### config.mk
export PLATFORM = asap7
export DESIGN_NAME = serial_rx
export DESIGN_NICKNAME = d
export VERILOG_FILES = /design/src/rtl/serial_rx_pkg.sv /design/src/rtl/sync_2ff.sv /design/src/rtl/serial_rx.sv
export SDC_FILE = /design/constraint.sdc
export NUM_CORES = 1
export LEC_CHECK = 0
export ABC_CLOCK_PERIOD_IN_PS = 1232
export BUFFER_PORTS_ARGS = -buffer_cell BUFx2_ASAP7_75t_R
export CORE_MARGIN = 1.2
export CORE_UTILIZATION = 50
export CORNER = WC
export CTS_CLUSTER_DIAMETER = 50
export DETAILED_ROUTE_END_ITERATION = 6
export PLACE_DENSITY = 0.82
export SETUP_SLACK_MARGIN = 15.0
export SLEW_MARGIN = 20
export SYNTH_ARGS = -nofsm -noshare
export SYNTH_HDL_FRONTEND = slang
export SYNTH_SLANG_ARGS = --single-unit
### constraint.sdc
# times in ps, capacitances in fF
create_clock -name sysclk -period 1232 [get_ports sysclk]
set_clock_uncertainty 10 [all_clocks]
set_input_delay 61.6 -clock sysclk [delete_from_list [all_inputs] [get_ports sysclk]]
set_output_delay 61.6 -clock sysclk [all_outputs]
set_load 1 [all_outputs]
### src/rtl/serial_rx_pkg.sv
// serial_pkg: definitions shared by the serial receiver and transmitter.
//   CLKS_9600  - sysclk cycles per bit at 9600 baud from a 50 MHz clock.
//   TIMER_W    - width of the bit-period timer.
//   rx_state_t - receiver FSM state encoding.
//   maj3()     - 2-of-3 majority vote.
package serial_pkg;

  localparam int CLKS_9600 = 5208;
  localparam int TIMER_W   = 13;

  typedef enum logic [2:0] {
    ST_IDLE  = 3'd0,
    ST_START = 3'd1,
    ST_DATA  = 3'd2,
    ST_STOP  = 3'd3,
    ST_BREAK = 3'd4
  } rx_state_t;

  function automatic logic maj3(input logic a, input logic b, input logic c);
    return (a & b) | (a & c) | (b & c);
  endfunction

endpackage

### src/rtl/sync_2ff.sv
// sync_2ff: 1-bit two-flop synchroniser for asynchronous inputs
// (buttons, serial lines).
//   clk  in  1 - destination clock
//   srst in  1 - synchronous active-high reset; both flops load RESET_VAL
//   d    in  1 - asynchronous input
//   q    out 1 - synchronised output, two cycles after d
module sync_2ff #(
  parameter logic RESET_VAL = 1'b1
) (
  input  logic clk,
  input  logic srst,
  input  logic d,
  output logic q
);

  logic meta_q, meta_d;
  logic sync_q, sync_d;

  always_comb begin
    meta_d = d;
    sync_d = meta_q;
  end

  always_ff @(posedge clk) begin
    if (srst) begin
      meta_q <= RESET_VAL;
      sync_q <= RESET_VAL;
    end else begin
      meta_q <= meta_d;
      sync_q <= sync_d;
    end
  end

  assign q = sync_q;

endmodule

### src/rtl/serial_rx.sv
// serial_rx: 8N1 asynchronous serial receiver with a one-entry holding buffer.
//   sysclk    in  1 - clock, rising edge
//   reset     in  1 - synchronous active-high reset
//   serial_in in  1 - asynchronous serial line, idle high
//   rx_ready  in  1 - consumer takes rx_data when rx_valid && rx_ready
//   rx_data   out 8 - received byte, stable while rx_valid
//   rx_valid  out 1 - holding buffer full
//   frame_err out 1 - one-cycle pulse when the stop bit samples low
//   overrun   out 1 - sticky, set when a completed byte is dropped
//   busy      out 1 - FSM not in IDLE
// Build option: define SERIAL_RX_MAJORITY_EN to decide each bit by a 2-of-3
// vote of samples at HALF-2, HALF-1, HALF (all sample points one cycle later).
module serial_rx
  import serial_pkg::*;
#(
  parameter int CLKS_PER_BIT = CLKS_9600
) (
  input  logic       sysclk,
  input  logic       reset,
  input  logic       serial_in,
  input  logic       rx_ready,
  output logic [7:0] rx_data,
  output logic       rx_valid,
  output logic       frame_err,
  output logic       overrun,
  output logic       busy
);

  localparam int HALF = CLKS_PER_BIT / 2;
  // Data and stop bits are timed from the start-bit decision, so their
  // decision point is a whole bit later and already carries the start offset.
  localparam logic [TIMER_W-1:0] BIT_END = TIMER_W'(CLKS_PER_BIT - 1);
`ifdef SERIAL_RX_MAJORITY_EN
  localparam logic [TIMER_W-1:0] START_DEC = TIMER_W'(HALF);
`else
  localparam logic [TIMER_W-1:0] START_DEC = TIMER_W'(HALF - 1);
`endif

  logic rx_s;

  sync_2ff #(.RESET_VAL(1'b1)) u_sync (
    .clk  (sysclk),
    .srst (reset),
    .d    (serial_in),
    .q    (rx_s)
  );

  rx_state_t           state_q, state_d;
  logic [TIMER_W-1:0]  timer_q, timer_d;
  logic [2:0]          bit_idx_q, bit_idx_d;
  logic [7:0]          shreg_q, shreg_d;
  logic                deliver_q, deliver_d;     // good stop seen last cycle
  logic                ferr_pend_q, ferr_pend_d; // bad stop seen last cycle
  logic [7:0]          rx_data_q, rx_data_d;
  logic                rx_valid_q, rx_valid_d;
  logic                frame_err_q, frame_err_d;
  logic                overrun_q, overrun_d;
  logic                busy_q, busy_d;
`ifdef SERIAL_RX_MAJORITY_EN
  logic [1:0]          maj_q, maj_d;
`endif

  logic [TIMER_W-1:0]  dec_pt;
  logic                at_dec;
  logic                bit_val;
  logic                drain;

  always_comb begin
    dec_pt = (state_q == ST_START) ? START_DEC : BIT_END;
    at_dec = (timer_q == dec_pt);
`ifdef SERIAL_RX_MAJORITY_EN
    maj_d = maj_q;
    if (timer_q == dec_pt - TIMER_W'(2)) maj_d[0] = rx_s;
    if (timer_q == dec_pt - TIMER_W'(1)) maj_d[1] = rx_s;
    bit_val = maj3(maj_q[0], maj_q[1], rx_s);
`else
    bit_val = rx_s;
`endif

    state_d     = state_q;
    timer_d     = timer_q + TIMER_W'(1);
    bit_idx_d   = bit_idx_q;
    shreg_d     = shreg_q;
    deliver_d   = 1'b0;
    ferr_pend_d = 1'b0;

    case (state_q)
      ST_IDLE: begin
        timer_d = '0;
        if (!rx_s) state_d = ST_START;
      end
      ST_START: begin
        if (at_dec) begin
          timer_d = '0;
          if (bit_val) begin
            state_d = ST_IDLE;          // false start: glitch, not a frame
          end else begin
            state_d   = ST_DATA;
            bit_idx_d = 3'd0;
          end
        end
      end
      ST_DATA: begin
        if (at_dec) begin
          timer_d   = '0;
          shreg_d   = {bit_val, shreg_q[7:1]};  // LSB first: first bit ends at bit 0
          bit_idx_d = bit_idx_q + 3'd1;
          if (bit_idx_q == 3'd7) state_d = ST_STOP;
        end
      end
      ST_STOP: begin
        if (at_dec) begin
          timer_d = '0;
          if (bit_val) begin
            deliver_d = 1'b1;
            state_d   = ST_IDLE;        // mid-stop: half a bit to catch next start
          end else begin
            ferr_pend_d = 1'b1;
            state_d     = ST_BREAK;
          end
        end
      end
      ST_BREAK: begin
        timer_d = '0;
        if (rx_s) state_d = ST_IDLE;
      end
      default: begin
        timer_d = '0;
        state_d = ST_IDLE;
      end
    endcase

    // Holding buffer: a drain in the same cycle frees the slot for a new byte.
    drain       = rx_valid_q && rx_ready;
    rx_valid_d  = rx_valid_q && !drain;
    rx_data_d   = rx_data_q;
    overrun_d   = overrun_q;
    if (deliver_q) begin
      if (!rx_valid_q || drain) begin
        rx_valid_d = 1'b1;
        rx_data_d  = shreg_q;
      end else begin
        overrun_d = 1'b1;
      end
    end
    frame_err_d = ferr_pend_q;
    busy_d      = (state_d != ST_IDLE);
  end

  always_ff @(posedge sysclk) begin
    if (reset) begin
      state_q     <= ST_IDLE;
      timer_q     <= '0;
      bit_idx_q   <= 3'd0;
      shreg_q     <= 8'h00;
      deliver_q   <= 1'b0;
      ferr_pend_q <= 1'b0;
      rx_data_q   <= 8'h00;
      rx_valid_q  <= 1'b0;
      frame_err_q <= 1'b0;
      overrun_q   <= 1'b0;
      busy_q      <= 1'b0;
`ifdef SERIAL_RX_MAJORITY_EN
      maj_q       <= 2'b11;
`endif
    end else begin
      state_q     <= state_d;
      timer_q     <= timer_d;
      bit_idx_q   <= bit_idx_d;
      shreg_q     <= shreg_d;
      deliver_q   <= deliver_d;
      ferr_pend_q <= ferr_pend_d;
      rx_data_q   <= rx_data_d;
      rx_valid_q  <= rx_valid_d;
      frame_err_q <= frame_err_d;
      overrun_q   <= overrun_d;
      busy_q      <= busy_d;
`ifdef SERIAL_RX_MAJORITY_EN
      maj_q       <= maj_d;
`endif
    end
  end

  assign rx_data   = rx_data_q;
  assign rx_valid  = rx_valid_q;
  assign frame_err = frame_err_q;
  assign overrun   = overrun_q;
  assign busy      = busy_q;

endmodule

; Word-level counts from Yosys, hierarchy flattened
; Cells that the tools add are included.
; Widths: inputs -> output; s select.
[word_totals]
wordCells = 61
inputBits = 4
ff_bits = 43
output_inout_bits = 12
[op_classes]
eq_ne = 9
bitwise = 4
n_mux = 18
reduce_logical = 15
addsub = 2
[op_table]
columns = op, n
row1 = $mux 3, 10
row2 = $pmux 3 s5, 1
row3 = $add 13x1->13 const B, 1
row4 = $eq 13x13->1, 1
row5 = $mux 13, 1
row6 = $reduce_or 3->1, 3
row7 = $eq 3x2->1 const B, 2
row8 = $eq 3x3->1 const B, 2
row9 = $ne 2x2->1 const B, 3
row10 = $pmux 3 s2, 1
row11 = $reduce_and 2->1, 3
row12 = $mux 1, 4
row13 = $not 1->1, 4
row14 = $reduce_and 4->1, 1
row15 = $add 3x1->3 const B, 1
row16 = $eq 3x1->1 const B, 1
row17 = $logic_not 3->1, 1
row18 = $reduce_bool 3->1, 1
row19 = $logic_and 1x1->1, 2
row20 = $logic_not 1->1, 2
row21 = $mux 2, 1
row22 = $reduce_bool 2->1, 1
row23 = $logic_or 1x1->1, 1

; Longest topological paths before layout
; Gate-level depths: netlist (run 1).
[depth]
word_depth = 6
depth_mapped = 9
ltp_nobuf = 6

; By module
; A second synthesis (run 1) with hierarchy kept.
[unflattened]
hier_cells = 224
area_unflattened_um2 = 28.475
[by_module_without_submodules]
columns = module, area_per_inst_um2, n_inst, seq_area_each_um2, cells_each
row1 = serial_rx, 27.469, 1, 11.956, 218
row2 = sync_2ff, 1.006, 1, 0.583, 6

; Worst setup path after synthesis (run 1)
; Ideal clock, no wire load.
[synth_timing]
kind = register to register
start = reg timer_q[2]
end = reg timer_q[11]
path_buffers = 0
period_less_slack_ps = 502.6
path_slack_ps = 729.4
setup_time_ps = 27.6
path_stages_with_launch = 7
arrival_time_ps = 465.0
cell_sequence = DFFHQNx1 OR4x2 OR4x2 OR3x1 OR3x1 XNOR2x2 AND2x4
[synth_via]
elab_chain_len = 2
elab_cells_between_ends = 3
[synth_lines]
columns = item, line
row1 = start: declaration, serial_rx.sv:49  ; logic [TIMER_W-1:0] timer_q, timer_d;
row2 = start signal: assignment, serial_rx.sv:168  ; timer_q <= timer_d;
row3 = "parallel branches: the longest is 2 deep, another holds $add 13x1->13", --
; Several ways; the timed one is not identified.
; A chain may end at the register's enable or synchronous reset.

; Worst setup path after layout (run 1)
[layout_timing]
start = reg state_q[0]
end = reg timer_q[6]
[layout_via]
elab_chain_len = 4
elab_cells_between_ends = 8
[layout_lines]
columns = item, line
row1 = start: declaration, serial_rx.sv:48  ; rx_state_t state_q, state_d;
row2 = start signal: assignment, serial_rx.sv:167  ; state_q <= state_d;
row3 = $eq 3x1->1 or $eq 3x2->1 (tied branches), "serial_rx.sv:69, serial_rx.sv:87"
row4 = $mux 13 or $reduce_or 3->1 (tied branches), --
row5 = $eq 13x13->1 or $not 1->1 (tied branches), --
row6 = $reduce_or 3->1 (no source line) *, --
; Every way passes the cells marked *; elsewhere a longest branch is shown, timed or not.

==> run metrics, run 1 <==
status=completed; type of element capturing the critical path=register; combinational share of power=0.023; net switching power=10.4 uW; Setup CP Type=reg2reg; IO buf count=15; flops & latches, synth=43; worst path bufs/invs=1; P_leak=approximately 0.38 uW; clock power share=0.334; PostCTS Resize Cnt=0; Final Cycle Share=0.437; Ports=16; synthesized net count=232; antenna cells=0; worst-margin pin slew=222 ps; CTS root buf=BUFx2; Int Pwr=~40 uW; global-route wire length before repair=690 um; worst hold path class=in2reg; unrepaired setup endpoints after global routing=no; worst-skew pair later-pin latency=just under 80 ps; pin count of the biggest net entering global routing=25; setup TNS=0 ps; total wire length=roughly 400 um; synthesis-to-finish area growth=4.76%; GPL Wtd Cong=around 0.52; via count=about 1700; headroom to the max-slew limit=0.307; H-tree levels=2; Synthesis Warnings=1; fmax=1.86 GHz; vias in the first global route=1649; maximum clock path buffer count=2; initial DRC count=between 60 and 70; Cell Pwr Density=~1700 nW/um^2; Starting Density=0.526; Largest delay share family, worst path=simple AND/OR/NAND/NOR gates; Pins Over Slew Limit=0; Tmin final=538 ps; Seq/Total Area, Yosys=0.435; clk sink count=43; Setup crit start kind=register; Synth Instances=about 230; wire length per cell=1.43 um; placed wire-length estimate=283 um; CTS buffer count=5; cell area after synthesis=28.8 sq um; Data arrival, critical path=584 ps; NumNets Final=~230; CP most frequent cell=AND3x1; CORE AREA=54.7 sq um; CTS tree=done; Synth Area per Inst=between 0.1 and 0.15 sq um; fraction of layout cells with a size suffix above 1=0.295; drc violations=0; Die Ht=9.99 um; gr usage total=0.0522; die area=about 100 sq um; Cell variety after synth=28; crit-path max cell delay=106 ps; CP max-delay cell=DFFHQNx1; VDD IR max=0.375 mV; Initial DRT Pass Iterations=3; setup violators final=0; CP max FO=13; Flop pwr share=0.643; Vias per Instance=6.15; fin worst setup slack=694 ps; post-route ant nets=0; GRT overflow=0; Clock Pin Slew Worst Setup and Hold Paths=about 56 ps; Net Sw Frac=0.205; Required @ worst endpoint=1278 ps; Fin. Hold Viols=0; Die W=9.99 um; critical path cell sequence=INVx1 > AND3x1 > OR5x1 > AO21x1 > AND4x1 > AND3x1; Max-cap violations=0; row cnt=27; Fill cells=289; Setup WS pre-CTS=709 ps; Fin Hold WS=15.5 ps
-- registers in the layout (all words and copies together), names as in the netlist --
name           cells
bit_idx_q          3
u_sync.meta_q      1
rx_data            8
state_q            3
busy               1
ferr_pend_q        1
timer_q           13
frame_err          1
rx_valid           1
u_sync.q           1
overrun            1
deliver_q          1
shreg_q            8
-- layer usage --
layer	global-route usage	wire, um
M7	0	0
M6	0	0
M5	0.0229	14
M4	0.0167	22
M3	0.0956	190
M2	0.120	169
-- cells in the final DEF, fill, tap and decap left out --
master / n
XNOR2x2: 1
AO32x1: 3
AO211x2: 1
BUFx10: 1
OR2x2: 4
AO21x1: 5
AND2x2: 7
AOI211x1: 1
OR5x1: 1
OR3x1: 14
NOR2x1: 4
XOR2x2: 3
BUFx2: 25
OAI21x1: 5
OA211x2: 18
OR2x4: 1
AND4x1: 1
NAND2x1: 23
DFFHQNx1: 43
AOI21x1: 5
OR4x2: 2
OAI22x1: 1
AND2x4: 1
AND3x1: 11
OR4x1: 6
INVx1: 33
AO221x1: 2
OA21x2: 2
-- cells in the mapped netlist (all sizes together) --
cell	instances	share of area
OA21	2	0.0071
OAI21	5	0.020
AO211	1	0.0081
XNOR2	1	0.0056
AO221	2	0.010
OR2	5	0.016
AOI21	5	0.020
DFFHQN	43	0.44
INV	33	0.050
AND2	8	0.026
AO21	5	0.015
AND4	1	0.0035
NOR2	4	0.012
XOR2	3	0.017
OR3	14	0.043
OR5	1	0.0041
NAND2	23	0.070
AND3	11	0.033
OR4	8	0.029
OA211	18	0.073
AOI211	1	0.0061
AO32	3	0.012
OAI22	1	0.0051
BUF	30	0.077
-- cell type report --
cell class / count / area (sq um) / area share
tap: 54 / 1.57 / 0.0522
inverter: 33 / 1.44 / 0.0478
multi-input combinational: 122 / 12.6 / 0.417
clock buffer: 8 / 0.714 / 0.0237
timing repair buffer: 18 / 1.31 / 0.0435
sequential: 43 / 12.5 / 0.416
-- cells by family (layout without fill, tap and decap cells) --
logic type	Yosys count	count (layout)	share of synthesized area
buffers and inverters	63	59	0.128
flip-flops	43	43	0.435
AO/OA/AOI/OAI	43	43	0.177
XOR/XNOR	4	4	0.0223
AND/OR/NAND/NOR	75	75	0.237
-- metrics by stage --
step           cell area, sq um  utilization  instances  power, uW
2_1_floorplan              28.8            -        228       34.9
3_3_place_gp               29.2        0.534        267       35.0
3_5_place_dp               29.2        0.534        267       35.0
4_1_cts                    30.1        0.550        277       50.8
5_1_grt                    30.2        0.551        278       51.8
6_report                   30.2        0.551        278       50.6
-- power groups by stage --
stage | Combinational (uW) | Clock, uW | Sequential (uW)
final | 1.18 | 16.9 | 32.5
after global routing | 1.24 | 18.0 | 32.6
after CTS | 1.14 | 17.2 | 32.5
after detailed placement | 1.05 | 0 | 34.0
after global placement | 1.05 | 0 | 34.0
after floorplan | 0.979 | 0 | 33.9
-- what timing repair did --
item	CTS	global route
hold buffers	2	1
setup buffers	0	0
hold endpoints to repair	4	1
-- path summary, 6_finish.rpt --
kind | startpoint | end | slack [ps] | cells after the start
hold reg to reg | u_sync.meta_q$_SDFF_PP1_ | u_sync.q$_SDFF_PP1_ | 58 | 1
setup reg to reg | state_q[0]$_SDFF_PP0_ | timer_q[6]$_SDFF_PP0_ | 694 | 6
setup / recovery | state_q[0]$_SDFF_PP0_ | timer_q[6]$_SDFF_PP0_ | 694 | 6
hold / removal | reset | bit_idx_q[2]$_SDFFE_PP0P_ | 16 | 3
-- worst register-to-register path, stage delays in order, from the launching register on --
cell	delay, ps
DFFHQNx1	106
INVx1	44
AND3x1	62
OR5x1	84
AO21x1	42
AND4x1	104
AND3x1	63
No activity file was read; power rests on OpenSTA's default activity.
==> inputs of run 2 (changes only) <==
ABC_CLOCK_PERIOD_IN_PS = 440   (was 1232)
PLACE_DENSITY = 0.85   (was 0.82)
clock period = 440 ps   (was 1232 ps; I/O delays follow)
==> run metrics, run 2 (synthesis results as in run 1) <==
status=finished with violations; failing checks=setup timing; die area=99.8 sq um (unchanged); Ports=16 (unchanged); Starting Density=0.526 (unchanged); filler-free cell count of the finished design=324 (+17%); antenna cells=0 (unchanged); total wire length=469 um (+18%); via count=1986 (+16%); Tmin final=466 ps (-72.3 ps); Cell Pwr Density=4050 nW/um^2 (+140%); global-route wire length before repair=768 um (+11%); GRT overflow=0 (unchanged); Hold Path Sink=overrun$_SDFFE_PP0P_; Data arrival, critical path=517 ps (-67 ps); row cnt=27 (unchanged); max reg flops=13 (unchanged); # placed instances=300 (+12%); Final Cycle Share=1.06 (+0.622); Setup crit start kind=register; combinational share of power=0.028 (+0.005); IO buf count=15 (unchanged); most common cell after layout, fill and taps aside=BUFx2; CP max FO=4 (-9); M4 WL=30 um (+36%); Power Total=140 uW (+180%); Pins Over Slew Limit=0 (unchanged); CORE AREA=54.7 sq um (unchanged); VDD IR max=1.03 mV (+170%); CTS root buf=BUFx2; worst-skew pair later-pin latency=83 ps (+4 ps); fin worst setup slack=-25.6 ps (-720 ps); CTS tree=done; wire length per cell=1.45 um (+1.4%); Required @ worst endpoint=491 ps (-787 ps); NumNets Final=273 (+20%); worst reg-to-reg path cell count=6 (unchanged); Die W=9.99 um (unchanged); drc violations=0 (unchanged); most flop-heavy register=timer_q; P_leak=0.501 uW (+31%); design area=34.6 sq um (+15%); Setup crit start=timer_q[2]$_SDFF_PP0_; maximum clock path buffer count=2 (unchanged); H-tree levels=2 (unchanged); headroom to the max-slew limit=0.563 (+0.257); fmax=2.15 GHz (+16%); worst-margin pin slew=140 ps (-82.1 ps); initial DRC count=33 (-46%); beginning of the worst register-to-register path=timer_q[2]$_SDFF_PP0_; Setup CP Type=reg2reg; Fin Hold WS=11.4 ps (-4.15 ps); post-route ant nets=0 (unchanged); Die Ht=9.99 um (unchanged); flop-to-flop setup slack=-26 ps (-720 ps); Vias per Instance=6.13 (-0.41%); gr usage total=0.0601 (+0.00784); GPL Wtd Cong=0.505 (-3.4%); vias in the first global route=1781 (+8.0%); Initial DRT Pass Iterations=3 (unchanged); setup violators final=18 (+18); clk sink count=43 (unchanged); net switching power=30.1 uW (+190%); CTS buffer count=5 (unchanged); hold path depth=5 (+2); DRT M2 WL=185 um (+9.5%); most frequent cells in the layout=BUFx2, DFFHQNx1, INVx1; placed wire-length estimate=316 um (+12%); RR Endpoint=timer_q[11]$_SDFF_PP0_; Fin. Hold Viols=0 (unchanged); Max-cap violations=0 (unchanged); pin count of the biggest net entering global routing=23 (-8.0%); Area after DPL=32.1 sq um (+9.8%); fraction of layout cells with a size suffix above 1=0.433 (+0.139); unrepaired setup endpoints after global routing=yes; type of element capturing the critical path=register; Flop pwr share=0.648 (+0.005); worst hold path class=in2reg; synthesis-to-finish area growth=20.0%; M3 wire length=244 um (+28%); Int Pwr=109 uW (+170%); Clock Pin Slew Worst Setup and Hold Paths=59 ps (+4 ps); hold_sp=rx_ready; Setup WS pre-CTS=-16.1 ps (-725 ps); clock power share=0.324 (-0.010); Net Sw Frac=0.215 (+0.0106)
[run 2: cell type report]
type,instances,area [sq um]
Timing Repair Buffer,64,5.21
Clock buffer,8,0.671
Fill cell,272,20.1
Sequential cell,43,12.5
Multi-Input combinational cell,122,13.1
Tap cell,54,1.57
Inverter,33,1.46
[run 2: power by group through the flow]
stage	logic [uW]	registers (uW)	clock network [uW]
detailed placement	3.07	94.7	0
CTS	3.79	90.7	45.7
global placement	3.02	94.7	0
floorplan	2.25	94.8	0
finish	3.90	90.7	45.3
global route	4.10	90.8	48.7
[run 2: worst max path at each step]
stage	depth (start not counted)	endpoint	slack, ps
floorplan	6	timer_q[11]$_SDFF_PP0_	-58
global placement	6	timer_q[11]$_SDFF_PP0_	-13
detailed placement	6	timer_q[11]$_SDFF_PP0_	-16
CTS	6	timer_q[11]$_SDFF_PP0_	-15
global route	6	timer_q[11]$_SDFF_PP0_	-31
finish	6	timer_q[11]$_SDFF_PP0_	-26
[run 2: routing by layer]
layer  track usage  vias to the layer above  part of all wire
M6               0                        0                 0
M7               0                        -                 0
M5          0.0174                        0             0.017
M1               -                      822                 -
M2           0.125                     1072              0.39
M3           0.124                       78              0.52
M4          0.0245                       14             0.064
[run 2: repair_timing]
| item | CTS | global route |
|---|---|---|
| gates resized for setup | 4 | 12 |
| pin swaps | 14 | 11 |
| hold buffers | 7 | 0 |
| hold endpoints to repair | 6 | 0 |
| cloned | 1 | 1 |
| setup buffers | 4 | 3 |
| endpoints found under the setup margin | 17 | 29 |
[run 2: through the flow]
stage	TNS, ps	util
floorplan	-426	-
global placement	-33.8	0.586
detailed placement	-49.8	0.586
CTS	-40.2	0.618
global route	-380	0.632
finish	-150	0.632
[run 2: critical path: stages (launching register included)]
cell,delay (ps)
DFFHQNx1,102
OR4x2,72
OR4x2,70
OR3x1,50
OR3x1,61
XNOR2x2,51
AND2x4,27
==> inputs of run 3 (changes only) <==
ABC_AREA = 1   (was unset)
==> run metrics, run 3 <==
setup violators final=0 (-18); cell area after synthesis=29.6 sq um (+2.7%); via count=1919 (-3.4%); ranking of synthesized cells by area=DFFHQNx1, NAND2x1, AOI21x1, INVx1, NOR2x1; Layout Utilization=0.649 (+0.0168); Die W=10.1 um (+1.0%); top cells by count, synth=DFFHQNx1, INVx1, NAND2x1; post-route ant nets=0 (unchanged); M4 WL=33 um (+10%); setup TNS=0 ps (+150 ps); clk sink count=43 (unchanged); Clock Pin Slew Worst Setup and Hold Paths=72 ps (+13 ps); antenna cells=0 (unchanged); synthesis-to-finish area growth=21.7%; M3 wire length=254 um (+4.1%); maximum clock path buffer count=2 (unchanged); flops & latches, synth=43 (unchanged); worst-skew pair later-pin latency=85 ps (+2 ps); # placed instances=295 (-1.7%); DRT M2 WL=182 um (-1.6%); placed wire-length estimate=317 um (+0.32%); unrepaired setup endpoints after global routing=yes; cell with the most instances after synthesis=DFFHQNx1; Most used DFF post-synth=DFFHQNx1; Setup WS pre-CTS=10.4 ps (+26.5 ps); Data arrival, critical path=478 ps (-39 ps); Initial DRT Pass Iterations=2 (-1); Synthesis Warnings=1 (unchanged); synthesized net count=229 (-1.3%); net switching power=37.5 uW (+25%); worst path bufs/invs=2 (+2); global-route wire length before repair=766 um (-0.26%); most common cell after layout, fill and taps aside=BUFx2; status=completed; Max-cap violations=0 (unchanged); initial DRC count=24 (-27%); Int Pwr=141 uW (+29%); Cell Pwr Density=4960 nW/um^2 (+23%); filler-free cell count of the finished design=329 (+1.5%); pin count of the biggest net entering global routing=17 (-26%); Net Sw Frac=0.210 (-0.00506); Setup CP Type=reg2reg; Tmin final=424 ps (-41.8 ps); total wire length=481 um (+2.6%); largest area contributor in the netlist=DFFHQNx1; CP max FO=7 (+3); Largest delay share family, worst path=simple AND/OR/NAND/NOR gates; Required @ worst endpoint=494 ps (+2 ps); VDD IR max=2.27 mV (+120%); fmax=2.36 GHz (+9.9%); Fin Hold WS=5.32 ps (-6.07 ps); ys async rst share=0 (unchanged); wire length per cell=1.46 um (+1.0%); CORE AREA=55.5 sq um (+1.4%); worst hold path class=in2reg; combinational share of power=0.041 (+0.013); CP max-delay cell=DFFHQNx1; Pins Over Slew Limit=0 (unchanged); headroom to the max-slew limit=0.681 (+0.117); most flop-heavy register=timer_q; Synth Area per Inst=0.131 sq um (+4.1%); worst-margin pin slew=102 ps (-37.6 ps); Ports=16 (unchanged); drc violations=0 (unchanged); Cell variety after synth=30 (+7.1%); type of element capturing the critical path=register; gr usage total=0.0590 (-0.00108); worst reg-to-reg path cell count=8 (+2); fin worst setup slack=16.2 ps (+41.8 ps); CTS buffer count=5 (unchanged); crit-path max cell delay=103 ps (about the same); IO buf count=15 (unchanged); max reg flops=13 (unchanged); CTS tree=done; hold path depth=5 (unchanged); hold_sp=rx_ready; flop-to-flop setup slack=16 ps (+42 ps); GPL Wtd Cong=0.494 (-2.2%); Yosys top cell area share=0.424 (-0.0116); CTS root buf=BUFx2; GRT overflow=0 (unchanged); critical path cell sequence=INVx1 > NOR2x1 > NAND3x1 > OAI21x1 > NAND3x2 > AND4x2 > BUFx6f > AND3x2; Die Ht=10.1 um (+1.0%); RR Endpoint=timer_q[5]$_SDFF_PP0_; most frequent cells in the layout=BUFx2, DFFHQNx1, INVx1; Hold Path Sink=overrun$_SDFFE_PP0P_; clock power share=0.447 (+0.123); Final Cycle Share=0.963 (-0.0949); vias in the first global route=1745 (-2.0%); Flop pwr share=0.512 (-0.136); Starting Density=0.533 (+0.00672); Vias per Instance=5.83 (-4.8%); Setup crit start kind=register; Seq/Total Area, Yosys=0.424 (-0.0116); fraction of layout cells with a size suffix above 1=0.396 (-0.0370); Fin. Hold Viols=0 (unchanged); die area=102 sq um (+2.1%); row cnt=27 (unchanged); P_leak=0.484 uW (-3.4%); Synth Instances=225 (-1.3%); H-tree levels=2 (unchanged); NumNets Final=278 (+1.8%); beginning of the worst register-to-register path=timer_q[11]$_SDFF_PP0_
[run 3: changes by cell type in the layout (fill, tap and decap cells not counted), moves of 5 or more]
cell and delta:
AOI21x1 +10, OA211x2 -10, AO21x1 +9, NOR2x1 +9, OR3x1 -7, AND3x1 -6, NAND3x1 +6, OR4x1 -6
AND2x4 -5, NAND2x1 +5, NOR2x2 +5
[run 3: what timing repair did]
item | CTS | global route
setup endpoints to repair | 23 | 24
pin swaps | 2 | 3
gates resized for setup | 4 | 8
cloned | 0 | 1
hold buffers | 7 | 0
setup buffers | 8 | 10
endpoints found under the hold margin | 14 | 0
[run 3: layout make-up]
cell class	instances	area, sq um
Clock buffer	7	1.24
Inverter	36	1.71
Fill cell	255	19.5
Multi-Input combinational cell	134	14.7
Timing Repair Buffer	54	4.14
Tap cell	54	1.57
Clock inverter	1	0.117
Sequential cell	43	12.5
[run 3: kinds of logic (layout without fill, tap and decap cells)]
family	after synthesis	in the layout	synth area share
simple gates	86	87	0.311
buf+inv	49	98	0.0912
compound gates	45	45	0.163
flops	43	43	0.424
xor+xnor	2	2	0.0108
[run 3: how the worst max path moves through the flow]
stage / from / end / slack, ps / cells past startpoint
after CTS: timer_q[12]$_SDFF_PP0_ / timer_q[5]$_SDFF_PP0_ / 9 / 8
after detailed placement: state_q[0]$_SDFF_PP0_ / timer_q[9]$_SDFF_PP0_ / 10 / 9
after global routing: timer_q[11]$_SDFF_PP0_ / timer_q[5]$_SDFF_PP0_ / 0.9 / 8
after floorplan: state_q[0]$_SDFF_PP0_ / timer_q[5]$_SDFF_PP0_ / 13 / 9
final: timer_q[11]$_SDFF_PP0_ / timer_q[5]$_SDFF_PP0_ / 16 / 8
after global placement: timer_q[2]$_SDFF_PP0_ / timer_q[11]$_SDFF_PP0_ / 18 / 7
[run 3: per-stage QoR]
stage | power, uW | instance area, sq um
after floorplan | 100 | 29.6
after global routing | 182 | 36.0
after global placement | 101 | 32.3
final | 179 | 36.0
after CTS | 179 | 34.9
after detailed placement | 101 | 32.3
[run 3: worst reg2reg max path: cells and delay by family (launching register included)]
kind / cells / stage delay, ps
AO/OA/AOI/OAI: 1 / 33
buffers and inverters: 2 / 66
flip-flops: 1 / 103
AND/OR/NAND/NOR: 5 / 192
[run 3: per-layer routing]
layer  share of wire  track usage
M2              0.38        0.123
M4             0.069       0.0210
M6                 0            0
M5             0.019       0.0155
M3              0.53        0.126
M7                 0            0
[run 3: power groups by stage]
stage / Clock, uW / Combinational (uW) / Sequential, uW
6_report: 79.8 / 7.34 / 91.5
3_5_place_dp: 0 / 5.83 / 95.3
5_1_grt: 82.5 / 7.71 / 91.6
2_1_floorplan: 0 / 4.67 / 95.3
4_1_cts: 80.3 / 7.09 / 91.5
3_3_place_gp: 0 / 5.78 / 95.3
